### config.mk
export PLATFORM = asap7
export DESIGN_NAME = uart_tx_buffered
export DESIGN_NICKNAME = d
export VERILOG_FILES = /design/src/rtl/uart_pkg.sv /design/src/rtl/sync_fifo.sv /design/src/rtl/uart_tx_buffered.sv
export SDC_FILE = /design/constraint.sdc
export NUM_CORES = 1
export LEC_CHECK = 0
export BUFFER_PORTS_ARGS = -buffer_cell BUFx2_ASAP7_75t_R
export CORE_ASPECT_RATIO = 0.6
export CORE_MARGIN = 0.75
export CORE_UTILIZATION = 30
export CORNER = TC
export CTS_BUF_LIST = BUFx8_ASAP7_75t_R
export CTS_CLUSTER_DIAMETER = 8
export CTS_CLUSTER_SIZE = 30
export DETAILED_ROUTE_END_ITERATION = 10
export HOLD_SLACK_MARGIN = 3.0
export PLACE_DENSITY = 0.44
export RECOVER_POWER = 100
export SLEW_MARGIN = 20
export SYNTH_ARGS = -nofsm -noshare
export SYNTH_HDL_FRONTEND = slang
export SYNTH_SLANG_ARGS = --single-unit
### constraint.sdc
# times in ps, capacitances in fF
create_clock -name clk -period 420 [get_ports clk]
set_clock_uncertainty 5 [all_clocks]
set_input_delay 42 -clock clk [delete_from_list [all_inputs] [get_ports clk]]
set_output_delay 42 -clock clk [all_outputs]
set_load 10 [all_outputs]
### src/rtl/uart_pkg.sv
// Shared types and helpers for the buffered UART blocks.
package uart_pkg;

   typedef enum logic [1:0] {IDLE, START, DATA, STOP} uart_tx_state_t;

   localparam int DATA_BITS = 8;
   localparam int STOP_BITS = 1;

   function automatic int clks_per_bit(input int clock_freq, input int baud_rate);
      return clock_freq / baud_rate;
   endfunction

endpackage

### src/rtl/sync_fifo.sv
// Single-clock first-word-fall-through FIFO; rd_data is valid whenever !empty.
module sync_fifo #(
   parameter int WIDTH = 8,
   parameter int DEPTH = 32
) (
   input  logic                         clk,
   input  logic                         rst,
   input  logic                         wr_en,
   input  logic [WIDTH-1:0]             wr_data,
   input  logic                         rd_en,
   output logic [WIDTH-1:0]             rd_data,
   output logic                         full,
   output logic                         empty,
   output logic [$clog2(DEPTH+1)-1:0]   count
);

   localparam int AW = $clog2(DEPTH);
   localparam int CW = $clog2(DEPTH+1);

   logic [WIDTH-1:0] mem_q [DEPTH];
   logic [AW-1:0]    wr_ptr_q, wr_ptr_d;
   logic [AW-1:0]    rd_ptr_q, rd_ptr_d;
   logic [CW-1:0]    count_q, count_d;
   logic             push, pop;

   assign full    = (count_q == CW'(DEPTH));
   assign empty   = (count_q == '0);
   assign count   = count_q;
   assign rd_data = mem_q[rd_ptr_q];

   // A write into a full FIFO is dropped even if a pop frees a slot this cycle.
   assign push = wr_en && !full;
   assign pop  = rd_en && !empty;

   always_comb begin
      wr_ptr_d = push ? wr_ptr_q + AW'(1) : wr_ptr_q;
      rd_ptr_d = pop  ? rd_ptr_q + AW'(1) : rd_ptr_q;
      count_d  = count_q;
      case ({push, pop})
         2'b10:   count_d = count_q + CW'(1);
         2'b01:   count_d = count_q - CW'(1);
         default: count_d = count_q;
      endcase
   end

   always_ff @(posedge clk) begin
      if (rst) begin
         wr_ptr_q <= '0;
         rd_ptr_q <= '0;
         count_q  <= '0;
      end else begin
         wr_ptr_q <= wr_ptr_d;
         rd_ptr_q <= rd_ptr_d;
         count_q  <= count_d;
      end
   end

   always_ff @(posedge clk) begin
      if (push) mem_q[wr_ptr_q] <= wr_data;
   end

endmodule

### src/rtl/uart_tx_buffered.sv
// Buffered 8N1 UART transmitter: FIFO drained by a baud-rate FSM onto a registered tx pin.
module uart_tx_buffered
   import uart_pkg::*;
#(
   parameter int CLOCK_FREQ  = 50000000,
   parameter int BAUD_RATE   = 115200,
   parameter int BUFFER_SIZE = 32
) (
   input  logic                               clk,
   input  logic                               rst,
   input  logic                               wr_en,
   input  logic [7:0]                         wr_data,
   output logic                               full,
   output logic                               empty,
   output logic [$clog2(BUFFER_SIZE+1)-1:0]   count,
   output logic                               busy,
   output logic                               tx
);

   localparam int            CPB       = clks_per_bit(CLOCK_FREQ, BAUD_RATE);
   localparam int            BW        = $clog2(CPB);
   localparam logic [BW-1:0] BAUD_LAST = BW'(CPB - 1);
   localparam logic [2:0]    BIT_LAST  = 3'(DATA_BITS - 1);

   uart_tx_state_t state_q, state_d;
   logic [BW-1:0]  baud_q, baud_d;
   logic [2:0]     bit_q, bit_d;
   logic [7:0]     shift_q, shift_d;
   logic           tx_q, tx_d;
   logic           pop, baud_end;
   logic [7:0]     fifo_data;

   sync_fifo #(.WIDTH(8), .DEPTH(BUFFER_SIZE)) u_fifo (
      .clk     (clk),
      .rst     (rst),
      .wr_en   (wr_en),
      .wr_data (wr_data),
      .rd_en   (pop),
      .rd_data (fifo_data),
      .full    (full),
      .empty   (empty),
      .count   (count)
   );

   assign baud_end = (baud_q == BAUD_LAST);
   assign busy     = (state_q != IDLE);
   assign tx       = tx_q;

   // tx_d is the value the line takes in the next state, so tx stays a pure flop.
   always_comb begin
      state_d = state_q;
      baud_d  = baud_q;
      bit_d   = bit_q;
      shift_d = shift_q;
      tx_d    = tx_q;
      pop     = 1'b0;
      case (state_q)
         IDLE: begin
            tx_d = 1'b1;
            if (!empty) begin
               pop     = 1'b1;
               shift_d = fifo_data;
               baud_d  = '0;
               state_d = START;
               tx_d    = 1'b0;
            end
         end
         START: begin
            baud_d = baud_q + BW'(1);
            if (baud_end) begin
               baud_d  = '0;
               bit_d   = '0;
               state_d = DATA;
               tx_d    = shift_q[0];
            end
         end
         DATA: begin
            baud_d = baud_q + BW'(1);
            if (baud_end) begin
               baud_d  = '0;
               shift_d = shift_q >> 1;
               if (bit_q == BIT_LAST) begin
                  state_d = STOP;
                  tx_d    = 1'b1;
               end else begin
                  bit_d = bit_q + 3'd1;
                  tx_d  = shift_q[1];
               end
            end
         end
         STOP: begin
            baud_d = baud_q + BW'(1);
            if (baud_end) begin
               baud_d = '0;
               if (!empty) begin
                  pop     = 1'b1;
                  shift_d = fifo_data;
                  state_d = START;
                  tx_d    = 1'b0;
               end else begin
                  state_d = IDLE;
                  tx_d    = 1'b1;
               end
            end
         end
         default: begin
            state_d = IDLE;
            tx_d    = 1'b1;
         end
      endcase
   end

   always_ff @(posedge clk) begin
      if (rst) begin
         state_q <= IDLE;
         baud_q  <= '0;
         bit_q   <= '0;
         shift_q <= '0;
         tx_q    <= 1'b1;
      end else begin
         state_q <= state_d;
         baud_q  <= baud_d;
         bit_q   <= bit_d;
         shift_q <= shift_d;
         tx_q    <= tx_d;
      end
   end

endmodule
# After elaboration in Yosys (flattened, before gate mapping)
# Memory sizes are Yosys's and may differ from the RTL's. A register that Yosys moved wholly into a read port is not among the register bits.
# Index checks and enable logic that the tools add are counted.
# op_classes
reduce_logical	15
addsub	6
eq_ne	14
n_mux	32
# op_table
operator	n
$mux 8	3
$pmux 8 s3	1
$mux 9	2
$pmux 9 s2	1
$ne 2x2->1 const B	6
$pmux 6 s2	1
$add 5x1->5 const B	2
$mux 1	10
$mux 2	5
$mux 5	2
$add 9x1->9 const B	1
$eq 9x9->1 const B	1
$mux 3	3
$pmux 2 s4	1
$add 6x1->6 const B	1
$eq 2x2->1 const B	3
$eq 6x6->1 const B	1
$logic_not 6->1	1
$pmux 3 s2	1
$reduce_and 3->1	2
$reduce_bool 2->1	3
$sub 6x1->6 const B	1
$reduce_and 5->1	1
$eq 2x1->1 const B	2
other kinds (10)	12
# word_totals
output_inout_bits	10
ff_bits	39
ram_bits	256
memories	1
# memory_table
memory	words	word_bits	rd	rd_ports_with_merged_regs	write_ports	line_no	source
u_fifo.mem_q	32	8	1	1	1	sync_fifo.sv:20	logic [WIDTH-1:0] mem_q [DEPTH];

# Longest topological paths before layout
# Gate-level depths: netlist of the first run.
# logic_depth
depth_word	7
depth_mapped	10
depth_no_buf	9

# By module
# Synthesis of the first run repeated with hierarchy kept, for this count alone.
# unflattened
cells_unflattened	1665
hier_area_um2	208.465
# by_module_without_submodules
mod	seq_area_each_um2	area_each_um2	n_inst	cells_per_inst
sync_fifo	80.773	188.621	1	1502
uart_tx_buffered	6.707	19.843	1	163

# Worst setup path before layout of the first run
# No wires, ideal clock.
# synth_path
path_kind	reg2reg
start	register u_fifo.count_q[5] (netlist: u_fifo.count[5])
end	register u_fifo.count_q[2] (netlist: u_fifo.count[2])
setup_time_ps	17.9
path_buffers	1
path_slack_ps	52.2
arrival_time_ps	344.9
path_stages_with_launch	11
required_ps	397.1
period_less_slack_ps	367.8
cell_sequence	DFFHQNx1 BUFx2 INVx2 AO21x2 AND2x2 NAND2x1 INVx2 FAx1 AO32x1 OA211x2 OA21x2
# synth_via
elab_chain_cells	7
elab_cells_between_ends	13
# synth_rtl
element	line_no	source
start: declaration	sync_fifo.sv:23	logic [CW-1:0] count_q, count_d;
start signal: assignment	sync_fifo.sv:54	count_q <= count_d;
$logic_not 6->1	sync_fifo.sv:27	assign empty = (count_q == '0);
$mux 1	uart_tx_buffered.sv:60, uart_tx_buffered.sv:95	
$mux 1	uart_tx_buffered.sv:93	if (baud_end) begin
$pmux 1 s2	uart_tx_buffered.sv:57	case (state_q)
$logic_and 1x1->1	sync_fifo.sv:33	assign pop = rd_en && !empty;
$eq 2x1->1 / $eq 2x2->1 (equally long branches)	sync_fifo.sv:39	case ({push, pop})
$pmux 6 s2 / $reduce_bool 2->1 (equally long branches)	n/a	
# Several ways; a longest one is shown, not always the timed one.
# A chain may end at the register's enable or synchronous reset.

# Worst setup path after layout of the first run
# layout_path
start	register u_fifo.count_q[3] (netlist: u_fifo.count[3])
end	register u_fifo.count_q[2] (netlist: u_fifo.count[2])
# The elaborated chain is that of the path after synthesis.

==> results of run 1 <==
## power by group through the flow
stage          combinational (mW)  clock [mW]  sequential, mW
3_5_place_dp                 1.09           0            1.13
5_1_grt                      1.15       0.549            1.09
2_1_floorplan               0.949           0            1.11
4_1_cts                      1.10       0.524            1.09
6_report                     1.09       0.512            1.09
3_3_place_gp                 1.09           0            1.13
## registers in the layout, summed over array words and instances, names as in the netlist, named ones only
register / count
baud_q: 9
state_q: 2
u_fifo.count: 6
u_fifo.rd_ptr_q: 5
bit_q: 3
u_fifo.wr_ptr_q: 5
tx: 1
u_fifo.mem_q: 256
shift_q: 8
## critical path, stage by stage, from the launching register on
cell and delay, ps:
DFFHQNx1 70, AND5x2 62, AO21x2 43, AND2x2 27, NAND2x1 20, INVx1 28
FAx1 38, AOI21x1 34, OA211x2 33, OA21x2 21
## final timing paths
path,startpoint,end,slack (ps),cells past startpoint
max reg2reg,u_fifo.count[3],u_fifo.count[2],26,9
max,u_fifo.count[3],u_fifo.count[2],26,9
min,rst,baud_q[0],11,4
min reg2reg,bit_q[2],bit_q[2],47,1
## area by class of cell
type | count | area (um^2) | area share (%)
well taps | 188 | 5.48 | 2.53
repair buffers | 62 | 5.41 | 2.50
multi-input cells | 1103 | 105 | 48.5
clock buffers | 20 | 3.50 | 1.61
inverters | 163 | 7.17 | 3.31
clock inverters | 13 | 2.65 | 1.22
flip-flops and latches | 300 | 87.5 | 40.4
## per-layer routing
metal  global-route usage, %  vias to the layer above  wire (um)
M3                      12.1                      529       1990
M4                      1.76                       50        299
M7                         0                        -          0
M1                         -                     5610          -
M6                         0                        0          0
M2                      23.7                     8383       2840
M5                     0.861                        0         70
## through the flow
| stage | utilization, % | setup slack (ps) | power, mW |
|---|---|---|---|
| 2_1_floorplan | - | 52.2 | 2.06 |
| 3_3_place_gp | 30.5 | 34.5 | 2.22 |
| 3_5_place_dp | 30.5 | 32.9 | 2.22 |
| 4_1_cts | 31.4 | 5.76 | 2.71 |
| 5_1_grt | 31.3 | 10.2 | 2.79 |
| 6_report | 31.3 | 25.5 | 2.69 |
## layout by cell type (no fill, tap or decap), types with 3 or more instances in the layout
cell type / n
AND2x2: 25
AND3x1: 44
AND4x1: 16
AO21x1: 273
AO221x1: 7
AOI21x1: 11
BUFx2: 37
BUFx3: 17
BUFx6f: 7
BUFx8: 20
DFFHQNx1: 299
INVx1: 162
INVx2: 3
NAND2x1: 168
NOR2x1: 183
OA211x2: 123
OA21x2: 116
OAI21x1: 14
OR2x2: 16
OR3x1: 68
OR4x1: 12
OR5x1: 6
XNOR2x2: 3
## cells by family after synthesis
logic type / after synthesis
XOR/XNOR: 5
AO/OA/AOI/OAI: 555
flip-flops: 300
buffers and inverters: 309
AND/OR/NAND/NOR: 541
adder cells (fa/ha/maj): 2
## cells in the mapped netlist, types with 2 or more instances
cell      instances
DFFHQNx1        300
OR3x1            68
BUFx3            34
AOI211x1          2
AOI221x1          2
NOR2x1          182
AO32x1            2
AND2x2           16
NAND2x1         168
OR2x2            16
AO221x1           7
XOR2x2            2
OR5x1             6
OA211x2         123
BUFx4f            3
AOI21x1          11
AND2x4            9
OAI21x1          14
AO21x1          273
AND3x1           44
BUFx2           108
XNOR2x2           3
INVx2             3
AND4x1           16
INVx1           160
OR4x1            12
OA21x2          116
## what timing repair did
item,4_1_cts,5_1_grt
endpoints found under the setup margin,0,1
endpoints found under the hold margin,8,0
hold buffers,3,0
setup buffers,0,0
resized for setup,0,1
==> results.yml, run 1 <==
synth:
  ys.warnings.count: 1
  synthSimpleGateAreaFrac_pct: 23.0
  synth_flop_cell: "DFFHQNx1"
  synth_top_area_share_pct: 41.3
  synth_area_um2: 212
  synth.ff_latch_count: 300
  avgSynthCellArea_um2: 0.124
  synth_xor_area_share_pct: 0.379
  synth.largest_area_cell: "DFFHQNx1"
  netlist_instances: 1712
  synth_area_leaders: "DFFHQNx1 (41%), AO21x1 (11%), NOR2x1 (7.5%)"
  synth_compound_area_share_pct: 26.3
  synth_comb_area_leader: "compound AO/OA/AOI/OAI gates"
  synthArstFlopShare_pct: 0
  synth_fa_ha_area_share_pct: 0.158
  ys_types: 39
  synth_nets: 1724
  synth-seq-area-share_pct: 41.3
clock_network:
  clock_path_buffers: 3
  numCtsBuffers: 19
  clock-sinks: 300
  insertion_delay_ps: 89
  cts-root-buf: "BUFx8"
  htreeDepth: 1
  clk_pin_slew_ps: 26
  cts_tree: "built"
worst_setup_path:
  crit_type: "flip-flop to flip-flop"
  arrival_ps: 465
  path_max_fanout: 9
  cp.required_ps: 491
  startpoint_type: "flip-flop"
  end_kind: "flip-flop"
pwr:
  p_int_mw: 1.72
  sw_frac_of_total_pct: 36.0
  irDropWorstVdd_mv: 3.45
  switchingPower_mw: 0.969
  combPwrFrac_pct: 40.6
  p_seq_share_pct: 40.4
  powerDensity_mw_per_mm2: 12400
  cellLeakagePower_nw: 196
  power_frac_clock_pct: 19.0
final_layout:
  fin_area_um2: 217
  fillers: 3219
  syn_to_final_growth_pct: 2.43
  final_cells: 1849
  final_nets: 1661
  drive_above_1_share_pct: 23.4
  antennaDiodeCount: 0
placed_design:
  port_buffers: 20
  dpl_cell_area_um2: 211
  gp_congestion: 0.543
  hpwlAfterDp_um: 3350
  dpl.cell_count: 1813
detailed_routing:
  routed_wl_um: 5200
  ant_nets: 0
  viasPerCell: 7.88
  drc_errors: 0
  wire_per_inst_um: 2.81
  first_pass_iters: 4
  drt_iter0_drc: 271
  vias: 14572
sta:
  setup_viol: 0
  rsz0062_at_grt: "false"
  tns_ps: 0
  min_period_ps: 394
  tightest_slew_ps: 174
  hold_viol: 0
  timing.hold.ws_ps: 10.9
  timing.final.crit_share_pct: 93.9
  fmax_ghz: 2.54
  slew_violations: 0
  maxSlewHeadroom_pct: 45.6
die:
  io-pin-count: 21
  rows: 75
  die_x_um: 35.8
  core_area_um2: 693
  dieArea_um2: 790
  start_util_pct: 30.5
  die_h_um: 22.1
global_routing:
  grt_overflow_total: 0
  gr-usage-all-layers_pct: 7.81
  grt_max_degree: 73
  grt_pass1_wl_um: 7570
  first_global_vias: 12254
job:
  drv_cap: 0
hold_path:
  min_path_type: "input pin to flip-flop"
status:
  status: "completed"
No activity file was read; power rests on OpenSTA's default activity.
==> run 2, diff against run 1 <==
- PLACE_DENSITY: 0.44 -> 0.46
- SKIP_CTS_REPAIR_TIMING: not set -> 1
- clock period: 420 -> 327 ps (I/O delays scaled with it)
==> run 2 against run 1 <==
  * The flow now finishes with violations (setup timing)
  * First-iteration DRC count is 52% higher
  * Sequential power is 28% higher
  * Core utilization is 1.6 points higher
  * Die area stayed put
  * Power is 36% higher
  * Sequential share of layout area is 2.0 points lower
  * Critical endpoint is now shift_q[4]
  * Largest cell class unchanged
  * Largest power group is now combinational cells
==> results.yml, run 2 (synthesized netlist as in run 1, its figures left out) <==
worst_setup_path:
  critPathSlowestCell: "DFFHQNx3"
  crit_buf_inv: 2
  arrival_ps: 425
  cp_cell_sequence: "BUFx12f > BUFx12f > OA211x2 > OR3x1 > AND3x1 > OA21x2 > AO221x1"
  startpoint_type: "flip-flop"
  crit_family: "compound AO/OA/AOI/OAI gates"
  critPathMostFrequentCell: "BUFx12f"
  crit_type: "flip-flop to flip-flop"
  path_max_fanout: 23
  cpPeakStageDelay_ps: 86
  end_kind: "flip-flop"
  cp.required_ps: 407
final_layout:
  largest_register_ffs: 256
  fin_area_um2: 228
  syn_to_final_growth_pct: 7.68
  fillers: 3259
  reg.largest.list: "u_fifo.mem_q: 256 flops, baud_q: 9 flops, shift_q: 8 flops"
  final_nets: 1738
  final_util_pct: 32.9
  top_register: "u_fifo.mem_q"
  drive_above_1_share_pct: 27.2
  antennaDiodeCount: 0
  final_common_cell: "DFFHQNx1"
  mostFrequentLayoutCells: "DFFHQNx1 (298), AO21x1 (273), NOR2x1 (182)"
global_routing:
  grt_max_degree: 35
  grt_pass1_wl_um: 7790
  m3_usage_pct: 12.5
  grt_use_m2_pct: 24.4
  grt-busiest-layer: "M2"
  grtUsagem4_pct: 2.38
  grt_overflow_total: 0
  gr-usage-all-layers_pct: 8.11
  first_global_vias: 12503
pwr:
  powerDensity_mw_per_mm2: 16000
  finalPower_mw: 3.65
  cellLeakagePower_nw: 218
  irDropWorstVdd_mv: 4.06
clock_network:
  insertion_delay_ps: 88
  clock_path_buffers: 3
  cts-root-buf: "BUFx8"
  clk_pin_slew_ps: 32
  cts_tree: "built"
  numCtsBuffers: 18
  htreeDepth: 1
  clock-sinks: 300
die:
  die_x_um: 35.8
  dieArea_um2: 790
  die_h_um: 22.1
  io-pin-count: 21
  rows: 75
  core_area_um2: 693
  start_util_pct: 30.5
hold_path:
  min_path_type: "input pin to flip-flop"
detailed_routing:
  drc_errors: 0
  routed_wl_um: 5530
  wire_per_inst_um: 2.87
  vias: 15181
  ant_nets: 0
  first_pass_iters: 7
  drt_iter0_drc: 413
  viasPerCell: 7.88
status:
  status: "complete, but fails checks"
  violations: "setup timing"
sta:
  finalWorstSetupSlack_ps: -18.1
  setup_viol: 29
  fmax_ghz: 2.90
  maxSlewHeadroom_pct: 43.7
  timing.final.crit_share_pct: 106
  rsz0062_at_grt: "true"
  min_period_ps: 345
  timing.hold.ws_ps: 9.41
  slew_violations: 0
  hold_viol: 0
  tightest_slew_ps: 180
job:
  drv_cap: 0
placed_design:
  hpwlAfterDp_um: 3660
  dpl_cell_area_um2: 218
  place_ws_ps: -5.59
  port_buffers: 20
  gp_congestion: 0.574
==> run 2: final timing paths <==
path                            cells past startpoint  slack (ps)                  to       start
worst max-delay path                                7         -18          shift_q[4]   flip-flop
worst min-delay path                                2           9  u_fifo.mem_q[5][0]  wr_data[0]
worst max register to register                      7         -18          shift_q[4]   flip-flop
worst min register to register                      1          47            bit_q[2]    bit_q[2]
==> run 2: stage by stage <==
step           instances  TNS [ps]
2_1_floorplan       1712     -57.4
3_3_place_gp        1875     -39.9
3_5_place_dp        1875     -41.3
4_1_cts             1907     -99.8
5_1_grt             1926      -685
6_report            1926      -114
==> run 2: worst reg2reg max path, stage delays in order (launching register included) <==
cell	delay, ps
DFFHQNx3	86
BUFx12f	30
BUFx12f	59
OA211x2	46
OR3x1	41
AND3x1	24
OA21x2	23
AO221x1	30
==> run 2: metal layers <==
metal	wire, um	part of all wire, %
M2	2910	53
M3	2050	37
M4	484	8.8
M5	73	1.3
M6	7	0.13
M7	0	0
==> run 2: layout make-up <==
cell class	instances	area (um^2)	area share, %
Clock buffer	19	3.32	1.46
Tap cell	188	5.48	2.41
Timing Repair Buffer	138	14.4	6.30
Clock inverter	13	3.69	1.62
Sequential cell	300	87.5	38.4
Inverter	163	7.25	3.18
Multi-Input combinational cell	1105	106	46.6
==> run 2: report_power, final <==
part	internal, mW	switching (mW)	total (mW)
registers	1.30	0.0904	1.39
clock network	0.242	0.438	0.680
logic	0.796	0.780	1.58
==> run 3, diff against run 2 <==
- CELL_PAD_IN_SITES_DETAIL_PLACEMENT: not set -> 1
- CELL_PAD_IN_SITES_GLOBAL_PLACEMENT: not set -> 2
- CORE_ASPECT_RATIO: 0.6 -> not set
- PLACE_DENSITY: 0.46 -> 0.63
==> run 3 against run 2 <==
  * The flow still finishes with violations (setup timing)
  * Wire length down 3.6%
  * Non-clock buffer count fell by 8
  * Sequential cell count unchanged
  * Register-to-register slack barely moved
  * Setup slack got worse by 0.54 ps
  * Maximum frequency shrank 0.16%
  * Die area is 0.33% lower
==> results.yml, run 3 (synthesized netlist as in run 1, its figures left out) <==
worst_setup_path:
  cp.required_ps: 402
  arrival_ps: 421
  crit_type: "flip-flop to flip-flop"
  critPathSlowestCell: "DFFHQNx3"
  cpPeakStageDelay_ps: 88
  reg2reg_depth: 6
  path_max_fanout: 57
  cp_cell_sequence: "BUFx24 > OA211x2 > OR3x1 > AND3x1 > OA21x2 > AO221x1"
  startpoint_type: "flip-flop"
  end_kind: "flip-flop"
sta:
  rsz0062_at_grt: "true"
  tns_ps: -125
  timing.final.crit_share_pct: 106
  setup_viol: 34
  finalWorstSetupSlack_ps: -18.6
  timing.hold.ws_ps: 11.5
  tightest_slew_ps: 164
  hold_viol: 0
  min_period_ps: 346
  slew_violations: 0
  maxSlewHeadroom_pct: 48.8
  fmax_ghz: 2.89
die:
  core_area_um2: 702
  dieArea_um2: 787
  die_x_um: 28.1
  io-pin-count: 21
  start_util_pct: 30.2
  rows: 98
  die_h_um: 28.1
hold_path:
  min_path_type: "input pin to flip-flop"
  holdPathStages: 2
global_routing:
  first_global_vias: 13421
  grt_pass1_wl_um: 7660
  gr-usage-all-layers_pct: 7.67
  grt_overflow_total: 0
  grt_max_degree: 74
status:
  status: "complete, but fails checks"
  violations: "setup timing"
detailed_routing:
  m4_length_um: 188
  ant_nets: 0
  first_pass_iters: 5
  drc_errors: 0
  routed_wl_um: 5330
  drt_iter0_drc: 277
  wl_m2_um: 2420
  wire_per_inst_um: 2.66
  vias: 14590
  wl_m3_um: 2610
  viasPerCell: 7.29
final_layout:
  largest_register_ffs: 256
  drive_above_1_share_pct: 28.1
  reg.largest.list: "u_fifo.mem_q: 256 flops, baud_q: 9 flops, shift_q: 8 flops"
  mostFrequentLayoutCells: "DFFHQNx1 (298), AO21x1 (273), NOR2x1 (182)"
  final_common_cell: "DFFHQNx1"
  final_util_pct: 33.0
  final_nets: 1746
  fillers: 3986
  multiInputGateArea_um2: 107
  top_register: "u_fifo.mem_q"
  syn_to_final_growth_pct: 9.35
  final_cells: 2002
  antennaDiodeCount: 0
  final-seq-area_um2: 87.5
pwr:
  irDropWorstVdd_mv: 8.05
  cellLeakagePower_nw: 222
  p_seq_share_pct: 37.3
  switchingPower_mw: 1.31
  p_int_mw: 2.45
  combPwrFrac_pct: 41.5
  sw_frac_of_total_pct: 34.9
  powerDensity_mw_per_mm2: 16200
  power_frac_clock_pct: 21.3
job:
  drv_cap: 0
placed_design:
  port_buffers: 20
  dpl.cell_count: 1925
  place_ws_ps: -9.53
  gp_congestion: 0.534
  hpwlAfterDp_um: 3360
clock_network:
  htreeDepth: 1
  cts_tree: "built"
  clock-sinks: 300
  clk_pin_slew_ps: 21
  clock_path_buffers: 3
  cts-root-buf: "BUFx8"
  insertion_delay_ps: 90
  numCtsBuffers: 29
==> run 3: cell count changes in the layout (fill, tap and decap cells not counted), sizes merged <==
cell | before | now
INV | 167 | 184
CKINVDC | 9 | 3
AND2 | 27 | 32
BUF | 157 | 159
==> run 3: final timing paths <==
kind              startpoint                  end  slack, ps
setup / recovery   flip-flop           shift_q[2]        -19
hold / removal    wr_data[7]  u_fifo.mem_q[23][7]         12
hold reg to reg     bit_q[2]             bit_q[2]         49
setup reg to reg   flip-flop           shift_q[2]        -19
==> run 3: area by class of cell <==
| cell class | count | share of cell area (%) |
|---|---|---|
| Timing Repair Buffer | 130 | 6.04 |
| Sequential cell | 300 | 37.8 |
| Clock inverter | 24 | 1.29 |
| Tap cell | 246 | 3.10 |
| Multi-Input combinational cell | 1110 | 46.4 |
| Inverter | 163 | 3.16 |
| Clock buffer | 29 | 2.19 |
==> run 3: critical path, delay by kind of cell (launching register included) <==
kind / cells / cell delay, ps
and+or+nand+nor: 2 / 61
DFF: 1 / 88
AOI/OAI and AO/OA: 3 / 112
buffers and inverters: 1 / 42
==> run 3: routing by layer <==
layer / vias up / track usage (%)
M1: 5797 / -
M2: 8387 / 18.7
M3: 334 / 16.0
M4: 70 / 1.23
M5: 2 / 1.14
M6: 0 / 0
M7: - / 0
==> run 3: power by group through the flow <==
stage	clock network, mW	logic (mW)	registers [mW]
after floorplan	0	1.22	1.43
after global placement	0	1.49	1.44
after detailed placement	0	1.49	1.44
after CTS	0.816	1.50	1.40
after global routing	0.853	1.64	1.41
final	0.799	1.56	1.40
==> run 3: per-stage QoR <==
stage | area, um^2 | total power [mW]
6_report | 231 | 3.76
4_1_cts | 228 | 3.71
3_3_place_gp | 220 | 2.93
5_1_grt | 231 | 3.89
2_1_floorplan | 212 | 2.65
3_5_place_dp | 220 | 2.94
